File: config.mk
export PLATFORM = asap7
export DESIGN_NAME = riscv_run_ctrl
export DESIGN_NICKNAME = d
export VERILOG_FILES = /design/src/rtl/riscv_run_ctrl_pkg.sv /design/src/rtl/riscv_run_ctrl_sat_counter.sv /design/src/rtl/riscv_run_ctrl.sv
export SDC_FILE = /design/constraint.sdc
export NUM_CORES = 1
export LEC_CHECK = 0
export BUFFER_PORTS_ARGS = -buffer_cell BUFx4_ASAP7_75t_R
export CORE_ASPECT_RATIO = 1.1
export CORE_MARGIN = 2.5
export CORE_UTILIZATION = 61
export CORNER = WC
export CTS_CLUSTER_DIAMETER = 20
export DETAILED_ROUTE_END_ITERATION = 7
export PLACE_DENSITY = 0.87
export SYNTH_ARGS = -nofsm -noshare
export SYNTH_HDL_FRONTEND = slang
export SYNTH_SLANG_ARGS = --single-unit
File: constraint.sdc
# times in ps, capacitances in fF
create_clock -name clock -period 915 [get_ports clock]
set_input_delay 137.25 -clock clock [delete_from_list [all_inputs] [get_ports clock]]
set_output_delay 137.25 -clock clock [all_outputs]
set_load 3 [all_outputs]
File: src/rtl/riscv_run_ctrl_pkg.sv
`default_nettype none
// ============================================================================
// Module      : riscv_run_ctrl_pkg
// Description : Shared definitions for the RISC-V run controller: FSM state
//               encodings and default counter width.
// Revision    : 1.0 - initial release
// ============================================================================
package riscv_run_ctrl_pkg;

  // Run controller FSM states, 2-bit encoding
  localparam logic [1:0] ST_IDLE  = 2'd0;
  localparam logic [1:0] ST_RESET = 2'd1;
  localparam logic [1:0] ST_RUN   = 2'd2;
  localparam logic [1:0] ST_DONE  = 2'd3;

  // Default width of the cycle counter and each per-core retire counter
  localparam int DEFAULT_CNT_W = 16;

endpackage
`default_nettype wire

File: src/rtl/riscv_run_ctrl_sat_counter.sv
`default_nettype none
// ============================================================================
// Module      : sat_counter
// Description : Saturating up-counter with synchronous clear. Clear wins over
//               enable; the count sticks at all ones instead of wrapping.
// Revision    : 1.0 - initial release
// ============================================================================
module sat_counter
  import riscv_run_ctrl_pkg::*;
#(
  parameter int W = DEFAULT_CNT_W
) (
  input  logic         clock,
  input  logic         rst,
  input  logic         clr,
  input  logic         en,
  output logic [W-1:0] q
);

  // Count enabled cycles, holding at the maximum value
  always_ff @(posedge clock) begin
    if (!rst) begin
      q <= '0;
    end else if (clr) begin
      q <= '0;
    end else if (en && (q != {W{1'b1}})) begin
      q <= q + 1'b1;
    end
  end

endmodule
`default_nettype wire

File: src/rtl/riscv_run_ctrl.sv
`default_nettype none
// ============================================================================
// Module      : riscv_run_ctrl
// Description : Run controller for unicycle RISC-V cores. Sequences the core
//               reset, counts run cycles and retired instructions, detects
//               completion from per-core finish flags and guards the run with
//               a cycle watchdog.
// Revision    : 1.0 - initial release
// ============================================================================
module riscv_run_ctrl
  import riscv_run_ctrl_pkg::*;
#(
  parameter int N_CORES    = 2,
  parameter int CNT_W      = DEFAULT_CNT_W,
  parameter int RST_CYCLES = 4,
  parameter int MAX_CYCLES = 1000,
  parameter int FINISH_ALL = 1
) (
  input  logic                     clock,
  input  logic                     rst,
  input  logic                     start,
  input  logic [N_CORES-1:0]       finish_flag,
  input  logic [N_CORES-1:0]       retire,
  output logic                     core_rst,
  output logic                     run_active,
  output logic                     done,
  output logic                     pass,
  output logic                     timeout,
  output logic [N_CORES-1:0]       finished_mask,
  output logic [CNT_W-1:0]         cycle_count,
  output logic [N_CORES*CNT_W-1:0] retire_count
);

  // Reset-phase counter only needs to reach RST_CYCLES-1
  localparam int              RCW      = (RST_CYCLES > 1) ? $clog2(RST_CYCLES) : 1;
  localparam logic [RCW-1:0]  RST_LAST = RCW'(RST_CYCLES - 1);
  // Watchdog fires when the pre-increment cycle count equals this value
  localparam logic [31:0]     WD_LAST  = (MAX_CYCLES > 0) ? 32'(MAX_CYCLES - 1) : 32'd0;

  logic [1:0]         state;
  logic [RCW-1:0]     rst_cnt;
  logic               in_run;
  logic               clear;
  logic [N_CORES-1:0] next_mask;
  logic               complete;
  logic               wd_hit;
  logic [N_CORES-1:0] retire_en;

  // Decode run qualifiers, completion and watchdog from current state
  always_comb begin
    in_run    = (state == ST_RUN);
    clear     = start && ((state == ST_IDLE) || (state == ST_DONE));
    next_mask = finished_mask | finish_flag;
    complete  = (FINISH_ALL != 0) ? (&next_mask) : (|next_mask);
    wd_hit    = (MAX_CYCLES > 0) && (32'(cycle_count) == WD_LAST);
    // A core's retires stop counting once its finish was seen on an earlier edge
    retire_en = in_run ? (retire & ~finished_mask) : '0;
  end

  sat_counter #(
    .W (CNT_W)
  ) u_cycle_cnt (
    .clock (clock),
    .rst   (rst),
    .clr   (clear),
    .en    (in_run),
    .q     (cycle_count)
  );

  for (genvar i = 0; i < N_CORES; i++) begin : g_retire
    sat_counter #(
      .W (CNT_W)
    ) u_retire_cnt (
      .clock (clock),
      .rst   (rst),
      .clr   (clear),
      .en    (retire_en[i]),
      .q     (retire_count[i*CNT_W +: CNT_W])
    );
  end

  // Run sequencing FSM and registered status outputs
  always_ff @(posedge clock) begin
    if (!rst) begin
      state         <= ST_IDLE;
      rst_cnt       <= '0;
      core_rst      <= 1'b1;
      run_active    <= 1'b0;
      done          <= 1'b0;
      pass          <= 1'b0;
      timeout       <= 1'b0;
      finished_mask <= '0;
    end else begin
      case (state)
        ST_IDLE, ST_DONE: begin
          if (start) begin
            state         <= ST_RESET;
            rst_cnt       <= '0;
            core_rst      <= 1'b1;
            done          <= 1'b0;
            pass          <= 1'b0;
            timeout       <= 1'b0;
            finished_mask <= '0;
          end
        end
        ST_RESET: begin
          if (rst_cnt == RST_LAST) begin
            state      <= ST_RUN;
            core_rst   <= 1'b0;
            run_active <= 1'b1;
          end else begin
            rst_cnt <= rst_cnt + 1'b1;
          end
        end
        ST_RUN: begin
          finished_mask <= next_mask;
          // Completion takes priority over a simultaneous watchdog expiry
          if (complete || wd_hit) begin
            state      <= ST_DONE;
            core_rst   <= 1'b1;
            run_active <= 1'b0;
            done       <= 1'b1;
            pass       <= complete;
            timeout    <= !complete;
          end
        end
        default: begin
          state <= ST_IDLE;
        end
      endcase
    end
  end

endmodule
`default_nettype wire

**Word level (Yosys, flattened, before mapping)**

Index checks and enable logic that the tools add are counted.

- Bits in registers: 59

- Add/sub/neg operators: 4
- Eq/ne operators: 12
- Mux-type cells: 22
- Bitwise logic cells: 4
- Reduce and logical (&&, ||, !) cells: 19

Operator list:

| kind | count |
|---|---|
| 16-bit by 1-bit adder with 16-bit output (second input constant) | 3 |
| 16-bit inequality test (second input constant) | 3 |
| 16-bit by 10-bit == test with 1-bit output (second input constant) | 1 |
| 2-bit 2-to-1 mux | 6 |
| 3-bit AND reduction | 4 |
| 1-bit 2-to-1 mux | 8 |
| 2-bit inequality test (second input constant) | 4 |
| 1-bit case mux with 2 select lines | 4 |
| 2-bit case mux with 2 select lines | 2 |
| 2-bit == test (second input constant) | 3 |
| 2-bit case mux with 3 select lines | 1 |
| 2-bit nonzero test | 3 |
| 1-bit logical AND | 4 |
| 2-bit AND reduction | 2 |
| 2-bit OR reduction | 2 |
| 1-bit case mux with 3 select lines | 1 |
| 2-bit by 1-bit adder with 2-bit output (second input constant) | 1 |
| 2-bit bitwise AND | 1 |
| 2-bit by 1-bit == test with 1-bit output (second input constant) | 1 |
| 2-bit zero test | 1 |
| 1-bit logical OR | 2 |
| 2-bit NOT | 1 |
| 2-bit bitwise OR | 1 |
| 1-bit zero test | 1 |
| 1-bit NOT | 1 |

**Depth between registers and ports, before layout**

Gate-level depths: netlist of the first run.

- Depth in word-level cells: 5
- Depth in mapped cells: 9
- Mapped depth without buffers: 5

**Cells and area by module**

Synthesis of the first run repeated with hierarchy kept, for this count alone.

- Cells, all modules: 397
- Area, all modules: 48.974 um2

By module, submodules not included:

| module | times used | cells an instance | area each (um2) | sequential area each (um2) |
|---|---|---|---|---|
| sat_counter | 3 | 107 | 13.282 | 4.666 |
| riscv_run_ctrl | 1 | 76 | 9.127 | 3.208 |

**Worst setup path after synthesis of the first run**

No wires, ideal clock.

- Kind: flip-flop to flip-flop
- From: register g_retire[0].u_retire_cnt.q[1]
- To: register g_retire[0].u_retire_cnt.q[14]
- Setup time: 7.9 ps
- Data arrival time: 478.6 ps
- Path slack: 428.5 ps
- Cell stages (with the launch flop): 8
- Clock period less this slack: 486.5 ps
- Cell sequence: DFFHQNx1 > OR5x1 > BUFx3 > OR3x1 > OR3x2 > OR4x1 > OA211x2 > BUFx6f

- Word-level cells in the longest chain between the ends: 2
- Elaborated cells on any way between the ends: 3
- Those cells by class: add/sub: 1; eq/ne: 1; reduce/logical: 1

RTL lines:

| what | line | source |
|---|---|---|
| start, declared | riscv_run_ctrl_sat_counter.sv:17 | `output logic [W-1:0] q` |
| start signal, assigned | riscv_run_ctrl_sat_counter.sv:27 | `q <= q + 1'b1;` |
| branches (longest 2 deep; another with 16-bit by 1-bit adder with 16-bit output) | n/a |  |

Several ways; the timed one is not identified.
A chain may end at the register's enable or synchronous reset.

**Final worst setup path of the first run**

- From: register state[0]
- To: register g_retire[0].u_retire_cnt.q[13]

- Word-level cells in the longest chain between the ends: 4
- Elaborated cells on any way between the ends: 8
- Those cells by class: eq/ne: 2; mux: 1; reduce/logical: 5

RTL lines:

| what | line | source |
|---|---|---|
| start, declared | riscv_run_ctrl.sv:40 | `logic [1:0] state;` |
| start signal, assigned | riscv_run_ctrl.sv:85 | `state <= ST_IDLE;` |
| start signal, assigned | riscv_run_ctrl.sv:97 | `state <= ST_RESET;` |
| start signal, assigned | riscv_run_ctrl.sv:108 | `state <= ST_RUN;` |
| 2-bit == test / 2-bit zero test (equally long branches) | riscv_run_ctrl.sv:52 | `clear = start && ((state == ST_IDLE) \|\| (state == ST_DONE));` |
| 1-bit logical OR | riscv_run_ctrl.sv:52 |  |
| 1-bit logical AND | riscv_run_ctrl.sv:52 |  |
| 2-bit OR reduction (no line) | n/a |  |

Parallel ways exist; a longest one is shown, timed or not.

==> results of run 1 <==
[synth_stat cells]
library cell | count | area share, %
OAI21x1 | 28 | 7.1
OA21x2 | 7 | 1.6
NOR3x1 | 5 | 1.8
OR4x1 | 11 | 2.5
AND5x1 | 1 | 0.26
OR3x2 | 1 | 0.22
NOR2x1 | 9 | 1.7
DFFHQNx1 | 59 | 38
AND2x2 | 12 | 2.3
AND3x1 | 18 | 3.4
BUFx3 | 1 | 0.19
OA211x2 | 24 | 6.1
OAI22x1 | 1 | 0.32
AO21x1 | 14 | 2.7
MAJx2 | 1 | 0.29
NAND3x1 | 2 | 0.70
AOI21x1 | 6 | 1.5
INVx1 | 63 | 6.0
AOI221x1 | 2 | 0.89
OR2x2 | 14 | 2.7
XNOR2x2 | 7 | 2.5
XOR2x2 | 1 | 0.35
AND4x1 | 4 | 0.89
BUFx2 | 36 | 5.7
OR5x1 | 8 | 2.0
OR3x1 | 27 | 5.2
OA31x2 | 1 | 0.48
BUFx6f | 1 | 0.32
NAND2x1 | 11 | 2.1
AO32x1 | 2 | 0.51
[cells by family (layout without fill, tap and decap cells)]
group                      count (synthesis)  count (layout)  share of synthesized area [%]
AOI/OAI and AO/OA                         85              85                           21.2
DFF                                       59              59                           37.6
and+or+nand+nor                          123             123                           25.7
buffers and inverters                    101             139                           12.3
adders and majority gates                  1               1                          0.287
xor gates and xnor gates                   8               8                           2.81
[per-layer routing]
metal / part of all wire, % / wire, um / track usage [%] / vias to the layer above
M1: - / - / - / 1330
M2: 34 / 312 / 11.2 / 1707
M3: 51 / 471 / 12.7 / 175
M4: 11 / 98 / 2.94 / 52
M5: 3.9 / 36 / 2.15 / 0
M6: 0 / 0 / 0 / 0
M7: 0 / 0 / 0 / -
[flip-flops by register name, summed over array words and instances (netlist names)]
| name | cells |
|---|---|
| core_rst | 1 |
| done | 1 |
| finished_mask | 2 |
| g_retire.u_retire_cnt.q | 32 |
| pass | 1 |
| rst_cnt | 2 |
| run_active | 1 |
| state | 2 |
| timeout | 1 |
| u_cycle_cnt.q | 16 |
[placed cells by master, fill, tap and decap left out]
| cell type | Yosys | layout |
|---|---|---|
| AOI21x1 | 6 | 6 |
| OA31x2 | 1 | 1 |
| AND2x2 | 12 | 12 |
| AO21x1 | 14 | 14 |
| DFFHQNx1 | 59 | 59 |
| NAND3x1 | 2 | 2 |
| AND4x1 | 4 | 4 |
| NAND2x1 | 11 | 11 |
| NOR2x1 | 9 | 9 |
| AND3x1 | 18 | 18 |
| AO32x1 | 2 | 2 |
| XOR2x2 | 1 | 1 |
| OAI21x1 | 28 | 28 |
| NOR3x1 | 5 | 5 |
| OR5x1 | 8 | 8 |
| OR4x1 | 11 | 11 |
| AOI221x1 | 2 | 2 |
| INVx1 | 63 | 63 |
| OR3x2 | 1 | 1 |
| BUFx10 | 0 | 2 |
| XNOR2x2 | 7 | 7 |
| BUFx4f | 0 | 3 |
| OR3x1 | 27 | 27 |
| OR2x2 | 14 | 14 |
| BUFx4 | 0 | 61 |
| OA21x2 | 7 | 7 |
| AND5x1 | 1 | 1 |
| BUFx2 | 36 | 10 |
| OA211x2 | 24 | 24 |
| MAJx2 | 1 | 1 |
| OAI22x1 | 1 | 1 |
[worst reg2reg max path: stages (launching register included)]
cell,delay (ps)
DFFHQNx1,147
INVx1,92
OR5x1,92
OR5x1,89
OR2x2,46
AOI221x1,22
[cell type report]
class	instances	area [um^2]
repair buffers	61	6.23
fillers	385	18.5
flip-flops and latches	59	17.2
multi-input cells	217	22.9
inverters	63	2.76
clock buffers	15	1.49
well taps	64	1.87
[worst min-delay path by stage]
stage | start | to | slack (ps) | cells after the start
final | rst_cnt[1]$_SDFFE_PN0P_ | rst_cnt[1]$_SDFFE_PN0P_ | 87 | 1
after global routing | rst | run_active$_SDFFE_PN0P_ | 89 | 2
after CTS | rst_cnt[1]$_SDFFE_PN0P_ | rst_cnt[1]$_SDFFE_PN0P_ | 87 | 1
after detailed placement | rst_cnt[1]$_SDFFE_PN0P_ | rst_cnt[1]$_SDFFE_PN0P_ | 86 | 1
after global placement | rst_cnt[1]$_SDFFE_PN0P_ | rst_cnt[1]$_SDFFE_PN0P_ | 87 | 1
after floorplan | rst_cnt[1]$_SDFFE_PN0P_ | rst_cnt[1]$_SDFFE_PN0P_ | 83 | 1
[stage by stage]
stage                     power [mW]  util, %  instance area [um^2]  hold WS, ps  setup slack [ps]
after CTS                      0.124     73.9                  52.4         87.5               407
after global placement        0.0849     71.8                  50.9         86.5               421
after detailed placement      0.0851     71.8                  50.9         86.4               414
final                          0.123     73.9                  52.4         86.8               403
after global routing           0.127     73.9                  52.4         88.6               380
after floorplan               0.0823        -                  45.7         83.0               428
[power breakdown]
| group | switching (mW) | internal [mW] | leakage [nW] | total, mW |
|---|---|---|---|---|
| clock network | 0.0206 | 0.0203 | 23.6 | 0.0409 |
| registers | 0.00229 | 0.0622 | 150 | 0.0646 |
| logic | 0.0100 | 0.00732 | 623 | 0.0180 |
==> results.yml, run 1 <==
timing:
  min_period_ps: 512
  relSlewSlack_pct: 29.7
  finalHoldViolations: 0
  final_max_slew_viol_count: 0
  setup_tns_ps: 0
  rsz0062_at_grt: "no"
  setup-violations-final: 0
  timing.final.crit_share_pct: 56.0
  tightest_slew_ps: 225
  clock.fmax_ghz: 1.95
  finClkSkew_ps: 8.21
global_route:
  grt_pass1_wl_mm: 1.46
  grt-ovfl-total: 0
  grt_pass1_vias: 3063
  grt_usage_pct: 5.96
  grt_max_degree: 45
worst_setup_path:
  reg2reg_to: "g_retire[0].u_retire_cnt.q[13]$_SDFFE_PP0P_"
  crit_type: "reg2reg"
  worst-path-buf-inv: 1
  crit_slowest_cell: "DFFHQNx1"
  worst-path-stages: 5
  worst-path-max-fanout: 12
  worst_path_most_repeated_cell: "OR5x1"
  worstPathRequired_ps: 981
  crit_start: "state[0]$_SDFFE_PN0P_"
  reg2reg_slack_ps: 403
  r2r_cells: 5
  start_kind: "register"
  cp_top_family: "simple AND/OR/NAND/NOR gates"
  cp_slowest_stage_delay_ps: 147
  crit_chain: "INVx1 -> OR5x1 -> OR5x1 -> OR2x2 -> AOI221x1"
  worstPathArrival_ps: 578
  crit_end: "g_retire[0].u_retire_cnt.q[13]$_SDFFE_PP0P_"
  reg2reg_from: "state[0]$_SDFFE_PN0P_"
  end_kind: "register"
finish:
  syn_to_final_growth_pct: 14.7
  num_antenna_cells: 0
  stdcell_count: 479
  fin_nets: 418
  drive_gt1_share_pct: 34.7
routing:
  dr.pass1.iters: 3
  vias_per_cell: 6.81
  vias: 3264
  wire_per_inst_um: 1.92
  dr.first_iter.drc_count: 104
  wirelength_um: 919
  drtAntennaViolNets: 0
  drc: 0
power:
  peakVddDrop_mv: 0.753
  power_leakage_nw: 796
  power_density_nw_per_um2: 2350
clock_network:
  cts_made_buffers: 9
  cts_hold_buf: 0
  cts-root-buf: "BUFx2"
  clock_latency_ps: 92
  cts.sinks: 59
  cts_buffer_depth: 2
  clkTransAtPathRegs_ps: 44
  post-cts-setup-buffers: 0
  htree_levels: 3
  cts-resized-gates: 0
  cts_tree: "built"
die:
  ios: 62
  coreArea_um2: 70.9
  die_h_um: 14.1
  num_rows: 32
  start_util_pct: 64.5
  die-area_um2: 187
  die_w_um: 13.3
run:
  max_cap_violations: 0
yosys:
  synth_seq_cells: 59
  netlist_instances: 377
  ys_seq_area_share_pct: 37.6
  syn_nets: 384
  syn_avg_cell_area_um2: 0.121
  synth_area_um2: 45.7
  synth_cell_type_count: 30
  yosysWarnings: 1
place:
  dp_hpwl_um: 712
  portBuffers: 61
  place_inst: 464
  gp_congestion: 0.557
outcome:
  run_status: "completed"
worst_hold_path:
  hold_path.class: "reg2reg"
(Power assumes the default switching activity.)
==> run 2: changes to the inputs <==
--- a/config.mk
+++ b/config.mk
@@ -5,14 +5,15 @@
 export SDC_FILE = /design/constraint.sdc
 export NUM_CORES = 1
 export LEC_CHECK = 0
+export ABC_AREA = 1
 export BUFFER_PORTS_ARGS = -buffer_cell BUFx4_ASAP7_75t_R
 export CORE_ASPECT_RATIO = 1.1
 export CORE_MARGIN = 2.5
-export CORE_UTILIZATION = 61
+export CORE_UTILIZATION = 52
 export CORNER = WC
 export CTS_CLUSTER_DIAMETER = 20
 export DETAILED_ROUTE_END_ITERATION = 7
-export PLACE_DENSITY = 0.87
+export PLACE_DENSITY = 0.78
 export SYNTH_ARGS = -nofsm -noshare
 export SYNTH_HDL_FRONTEND = slang
 export SYNTH_SLANG_ARGS = --single-unit
==> constraint.sdc (replaced) <==
# times in ps, capacitances in fF
create_clock -name clock -period 420 [get_ports clock]
set_input_delay 63 -clock clock [delete_from_list [all_inputs] [get_ports clock]]
set_output_delay 63 -clock clock [all_outputs]
set_load 3 [all_outputs]
==> run 2 against run 1 <==
  * Critical path depth grew 4
  * Die area is 25% higher
  * Utilization shrank 9.2 points
  * Setup slack worse by 390 ps
  * Synthesized cell count rose by 21%
  * Flip-flop and latch count unchanged
  * Non-clock buffer count rose by 36
==> results.yml, run 2 <==
die:
  die_h_um: 15.7
  num_rows: 39
  coreArea_um2: 102
  ios: 62
  die-area_um2: 232
  start_util_pct: 53.3
  die_w_um: 14.8
routing:
  vias_per_cell: 5.94
  vias: 3795
  drtAntennaViolNets: 0
  wirelength_mm: 1.07
  wire_per_inst_um: 1.67
  dr.first_iter.drc_count: 49
  dr.pass1.iters: 3
  drc: 0
timing:
  finClkSkew_ps: 8.77
  timing.final.crit_share_pct: 96.2
  setup-violations-final: 0
  finalHoldViolations: 0
  tightest_slew_ps: 128
  holdWs_ps: 31.6
  fin_ws_ps: 16.1
  clock.fmax_ghz: 2.48
  final_max_slew_viol_count: 0
  min_period_ps: 404
  relSlewSlack_pct: 60.0
clock_network:
  cts-root-buf: "BUFx2"
  cts_buffer_depth: 2
  htree_levels: 3
  cts_tree: "built"
  clock_latency_ps: 95
  clkTransAtPathRegs_ps: 47
  cts.sinks: 59
  cts_made_buffers: 9
yosys:
  synth_flop_cell: "DFFHQNx1"
  yosysWarnings: 1
  synth_seq_cells: 59
  netlist.area_leader.share_pct: 31.6
  synth_cell_type_count: 30
  synth_common_cells: "INVx1, DFFHQNx1, NAND2x1, NOR2x1, AOI21x1"
  ys_async_sr_fraction_pct: 0
  syn_nets: 464
  synth_area_um2: 54.5
  yosysTopAreaCell: "DFFHQNx1"
  netlist_instances: 457
  post-synth-top-count-cell: "INVx1"
  synth_area_leaders: "DFFHQNx1, AOI21x1, NAND2x1, NOR2x1, OAI21x1"
  syn_avg_cell_area_um2: 0.119
  ys_seq_area_share_pct: 31.6
worst_setup_path:
  crit_type: "reg2reg"
  crit_start: "u_cycle_cnt.q[1]$_SDFFE_PP0P_"
  worst_path_most_repeated_cell: "NOR2x2"
  worstPathRequired_ps: 490
  start_kind: "register"
  reg2reg_from: "u_cycle_cnt.q[1]$_SDFFE_PP0P_"
  worst-path-buf-inv: 1
  crit_slowest_cell: "DFFHQNx1"
  cp_slowest_stage_delay_ps: 102
  cp_top_family: "simple AND/OR/NAND/NOR gates"
  crit_chain: "NOR2x2 -> NAND2x2 -> NOR2x2 -> NAND2x2 -> NOR2x2 -> AOI21x1 -> BUFx3 -> NAND2x1 -> AOI21x1"
  worstPathArrival_ps: 474
  end_kind: "register"
  worst-path-max-fanout: 8
finish:
  fin_nets: 563
  largest_reg_flops: 32
  drive_gt1_share_pct: 32.6
  layout_common_cells: "INVx1, BUFx4, NAND2x1, DFFHQNx1, NOR2x1"
  final_common_cell: "INVx1"
  final_area_um2: 66.2
  num_antenna_cells: 0
  largest-register: "g_retire.u_retire_cnt.q"
  reg_top3: "g_retire.u_retire_cnt.q: 32 flops, u_cycle_cnt.q: 16 flops"
  syn_to_final_growth_pct: 21.4
  final_util_pct: 64.7
power:
  p_clk_share_pct: 23.8
  sw_frac_of_total_pct: 36.7
  combPwrFrac_pct: 37.4
  peakVddDrop_mv: 2.73
  power_leakage_nw: 903
  internal_power_uw: 248
  p_switching_uw: 144
  pwr-share-seq_pct: 38.9
  p_total_uw: 393
  power_density_nw_per_um2: 5940
worst_hold_path:
  min-delay-start: "rst"
  hold_path.class: "in2reg"
global_route:
  grt-ovfl-total: 0
  grt_pass1_vias: 3626
  grt_usage_pct: 5.74
  grt_max_degree: 24
  grt_pass1_wl_mm: 1.72
run:
  max_cap_violations: 0
place:
  place_ws_ps: 9.45
  portBuffers: 61
  gp_congestion: 0.549
  dp_hpwl_um: 877
  placed_area_um2: 63.8
outcome:
  run_status: "completed"
[run 2: worst min-delay path, stage by stage]
cell and delay [ps]:
BUFx2 23, BUFx4 43, OAI21x1 13, AOI21x1 11
[run 2: cell families (layout without fill, tap and decap cells)]
kind of cell              after synthesis  count (layout)  synth area share (%)
xor gates and xnor gates                9               9                  2.65
and+or+nand+nor                       187             187                  34.7
buffers and inverters                 103             207                  10.4
DFF                                    59              59                  31.6
AOI/OAI and AO/OA                      99              99                  20.6
[run 2: what timing repair did]
action | CTS | global route
hold buffers | 0 | 1
setup buffers | 0 | 7
hold endpoints to repair | 0 | 2
setup endpoints to repair | 0 | 20
gates resized for setup | 0 | 4
[run 2: stage by stage]
stage / instances / TNS (ps)
global placement: 615 / 0
floorplan: 457 / 0
global route: 639 / -0.530
detailed placement: 615 / 0
CTS: 631 / 0
finish: 639 / 0
[run 2: layout make-up]
class                   instances  area, um^2
well taps                      78        2.27
inverters                      94        4.45
multi-input cells             295        31.7
fillers                       582        36.1
repair buffers                 97        9.04
flip-flops and latches         59        17.2
clock buffers                  16        1.56
[run 2: per-layer routing]
metal	GRT usage, %	routed length, um
M3	11.3	528
M5	1.57	28
M2	11.6	390
M4	3.59	119
M6	0	0
M7	0	0
[run 2: worst paths after layout]
check	end	slack, ps	depth (start not counted)
worst min-delay path	timeout$_SDFFE_PN0P_	32	4
worst max register to register	u_cycle_cnt.q[5]$_SDFFE_PP0P_	16	9
worst min register to register	g_retire[0].u_retire_cnt.q[14]$_SDFFE_PP0P_	77	1
worst max-delay path	u_cycle_cnt.q[5]$_SDFFE_PP0P_	16	9
[run 2: power groups by stage]
stage               Sequential (mW)  Clock [mW]  Combinational [mW]
finish                        0.153      0.0935               0.147
global route                  0.153      0.0993               0.156
CTS                           0.153      0.0942               0.141
detailed placement            0.159           0               0.141
global placement              0.159           0               0.140
floorplan                     0.158           0               0.120
==> run 3: changes to the inputs <==
--- a/config.mk
+++ b/config.mk
@@ -9,11 +9,12 @@
 export BUFFER_PORTS_ARGS = -buffer_cell BUFx4_ASAP7_75t_R
 export CORE_ASPECT_RATIO = 1.1
 export CORE_MARGIN = 2.5
-export CORE_UTILIZATION = 52
+export CORE_UTILIZATION = 63
 export CORNER = WC
 export CTS_CLUSTER_DIAMETER = 20
 export DETAILED_ROUTE_END_ITERATION = 7
-export PLACE_DENSITY = 0.78
+export PLACE_DENSITY = 0.95
+export SETUP_SLACK_MARGIN = 20.0
 export SYNTH_ARGS = -nofsm -noshare
 export SYNTH_HDL_FRONTEND = slang
 export SYNTH_SLANG_ARGS = --single-unit
==> constraint.sdc (replaced) <==
# times in ps, capacitances in fF
create_clock -name clock -period 495 [get_ports clock]
set_input_delay 74.25 -clock clock [delete_from_list [all_inputs] [get_ports clock]]
set_output_delay 74.25 -clock clock [all_outputs]
set_load 3 [all_outputs]
==> run 3 against run 2 <==
  * Flip-flop and latch count stayed put
  * Via count decreased by 0.90%
  * Cell area down 3.9%
  * Sequential power is 15% lower
  * Clock skew is 2.1 ps higher
  * Critical path depth did not move
  * Highest routed layer unchanged
  * Critical path type unchanged
==> results.yml, run 3 (synthesized netlist as in run 2, its figures left out) <==
finish:
  multi_input_area_um2: 31.6
  final_common_cell: "INVx1"
  largest_reg_flops: 32
  regArea_um2: 17.2
  syn_to_final_growth_pct: 16.7
  largest-register: "g_retire.u_retire_cnt.q"
  fill_cells: 433
  num_antenna_cells: 0
  layout_common_cells: "INVx1, BUFx4, NOR2x1, NAND2x1, DFFHQNx1"
  reg_top3: "g_retire.u_retire_cnt.q: 32 flops, u_cycle_cnt.q: 16 flops"
  fin_nets: 534
  drive_gt1_share_pct: 28.6
clock_network:
  cts_tree: "built"
  cts_made_buffers: 9
  cts.sinks: 59
  cts_buffer_depth: 2
  clkTransAtPathRegs_ps: 49
  post-cts-setup-buffers: 0
  clock_latency_ps: 94
  cts_hold_buf: 0
  cts-root-buf: "BUFx2"
  cts-resized-gates: 0
  htree_levels: 3
timing:
  finClkSkew_ps: 10.9
  setup-violations-final: 0
  timing.final.crit_share_pct: 88.8
  relSlewSlack_pct: 54.4
  final_max_slew_viol_count: 0
  setup_tns_ps: 0
  finalHoldViolations: 0
  rsz0062_at_grt: "no"
  tightest_slew_ps: 146
  min_period_ps: 439
  clock.fmax_ghz: 2.28
die:
  start_util_pct: 65.5
  coreArea_um2: 83.2
  ios: 62
  die_h_um: 14.8
  die_w_um: 13.9
  num_rows: 35
  die-area_um2: 205
routing:
  dr.first_iter.drc_count: 92
  vias: 3761
  wire_per_inst_um: 1.71
  drc: 0
  wirelength_mm: 1.03
  vias_per_cell: 6.26
  drtAntennaViolNets: 0
  dr.pass1.iters: 3
global_route:
  grt-ovfl-total: 0
  grt_use_m4_pct: 3.07
  grt_pass1_vias: 3700
  grt_pass1_wl_mm: 1.72
  grt-busiest-layer: "M3"
  grtUsagem2_pct: 12.0
  grt_max_degree: 25
  grt_usage_pct: 6.29
  use_m3_pct: 13.5
worst_setup_path:
  reg2reg_from: "u_cycle_cnt.q[2]$_SDFFE_PP0P_"
  crit_chain: "NOR2x1 -> NAND2x2 -> NOR2x2 -> NAND2x2 -> NOR2x2 -> AOI21x1 -> BUFx6f -> NAND2x1 -> AOI21x1"
  cp_top_family: "simple AND/OR/NAND/NOR gates"
  worst-path-buf-inv: 1
  crit_type: "reg2reg"
  worst-path-max-fanout: 8
  worstPathArrival_ps: 505
  end_kind: "register"
  worstPathRequired_ps: 561
  cp_slowest_stage_delay_ps: 102
  start_kind: "register"
  crit_slowest_cell: "DFFHQNx1"
  crit_start: "u_cycle_cnt.q[2]$_SDFFE_PP0P_"
outcome:
  run_status: "completed"
worst_hold_path:
  hold_path.class: "in2reg"
  min-delay-start: "rst"
place:
  portBuffers: 61
  dp_hpwl_um: 849
  gp_congestion: 0.561
power:
  p_total_uw: 323
  peakVddDrop_mv: 1.82
  power_leakage_nw: 852
  power_density_nw_per_um2: 5070
run:
  max_cap_violations: 0
-- run 3: area by class of cell --
| type | instances | area share (%) |
|---|---|---|
| Clock buffer | 15 | 2.34 |
| Sequential cell | 59 | 27.0 |
| Timing Repair Buffer | 68 | 10.7 |
| Inverter | 94 | 6.99 |
| Multi-Input combinational cell | 295 | 49.7 |
| Tap cell | 70 | 3.21 |
-- run 3: final timing paths --
| kind | end | slack, ps | cells after the start |
|---|---|---|---|
| worst max register to register | u_cycle_cnt.q[7]$_SDFFE_PP0P_ | 56 | 9 |
| worst max-delay path | u_cycle_cnt.q[7]$_SDFFE_PP0P_ | 56 | 9 |
| worst min-delay path | timeout$_SDFFE_PN0P_ | 18 | 3 |
| worst min register to register | timeout$_SDFFE_PN0P_ | 78 | 1 |
-- run 3: worst register-to-register path: stages (launching register included) --
cell and delay [ps]:
DFFHQNx1 102, NOR2x1 50, NAND2x2 33, NOR2x2 27, NAND2x2 35, NOR2x2 33
AOI21x1 46, BUFx6f 49, NAND2x1 20, AOI21x1 20
-- run 3: report_power, final --
group          internal (mW)  switching (mW)
clock network         0.0375          0.0387
registers              0.124         0.00545
logic                 0.0397          0.0761
-- run 3: per-stage QoR --
step           worst slack, ps  instances  hold slack (ps)  cell area, um^2  utilization [%]
3_3_place_gp              76.8        586             77.5             62.2             74.7
2_1_floorplan             91.1        457             74.8             54.5                -
3_5_place_dp              68.6        586             78.6             62.2             74.7
6_report                  55.7        601             17.7             63.6             76.5
4_1_cts                   53.7        601             16.8             63.6             76.5
5_1_grt                   37.0        601             10.4             63.6             76.5
-- run 3: layer usage --
layer	wire, um	vias to the layer above
M6	0	0
M7	0	-
M4	110	39
M2	357	1978
M5	33	0
M3	524	191
M1	-	1553
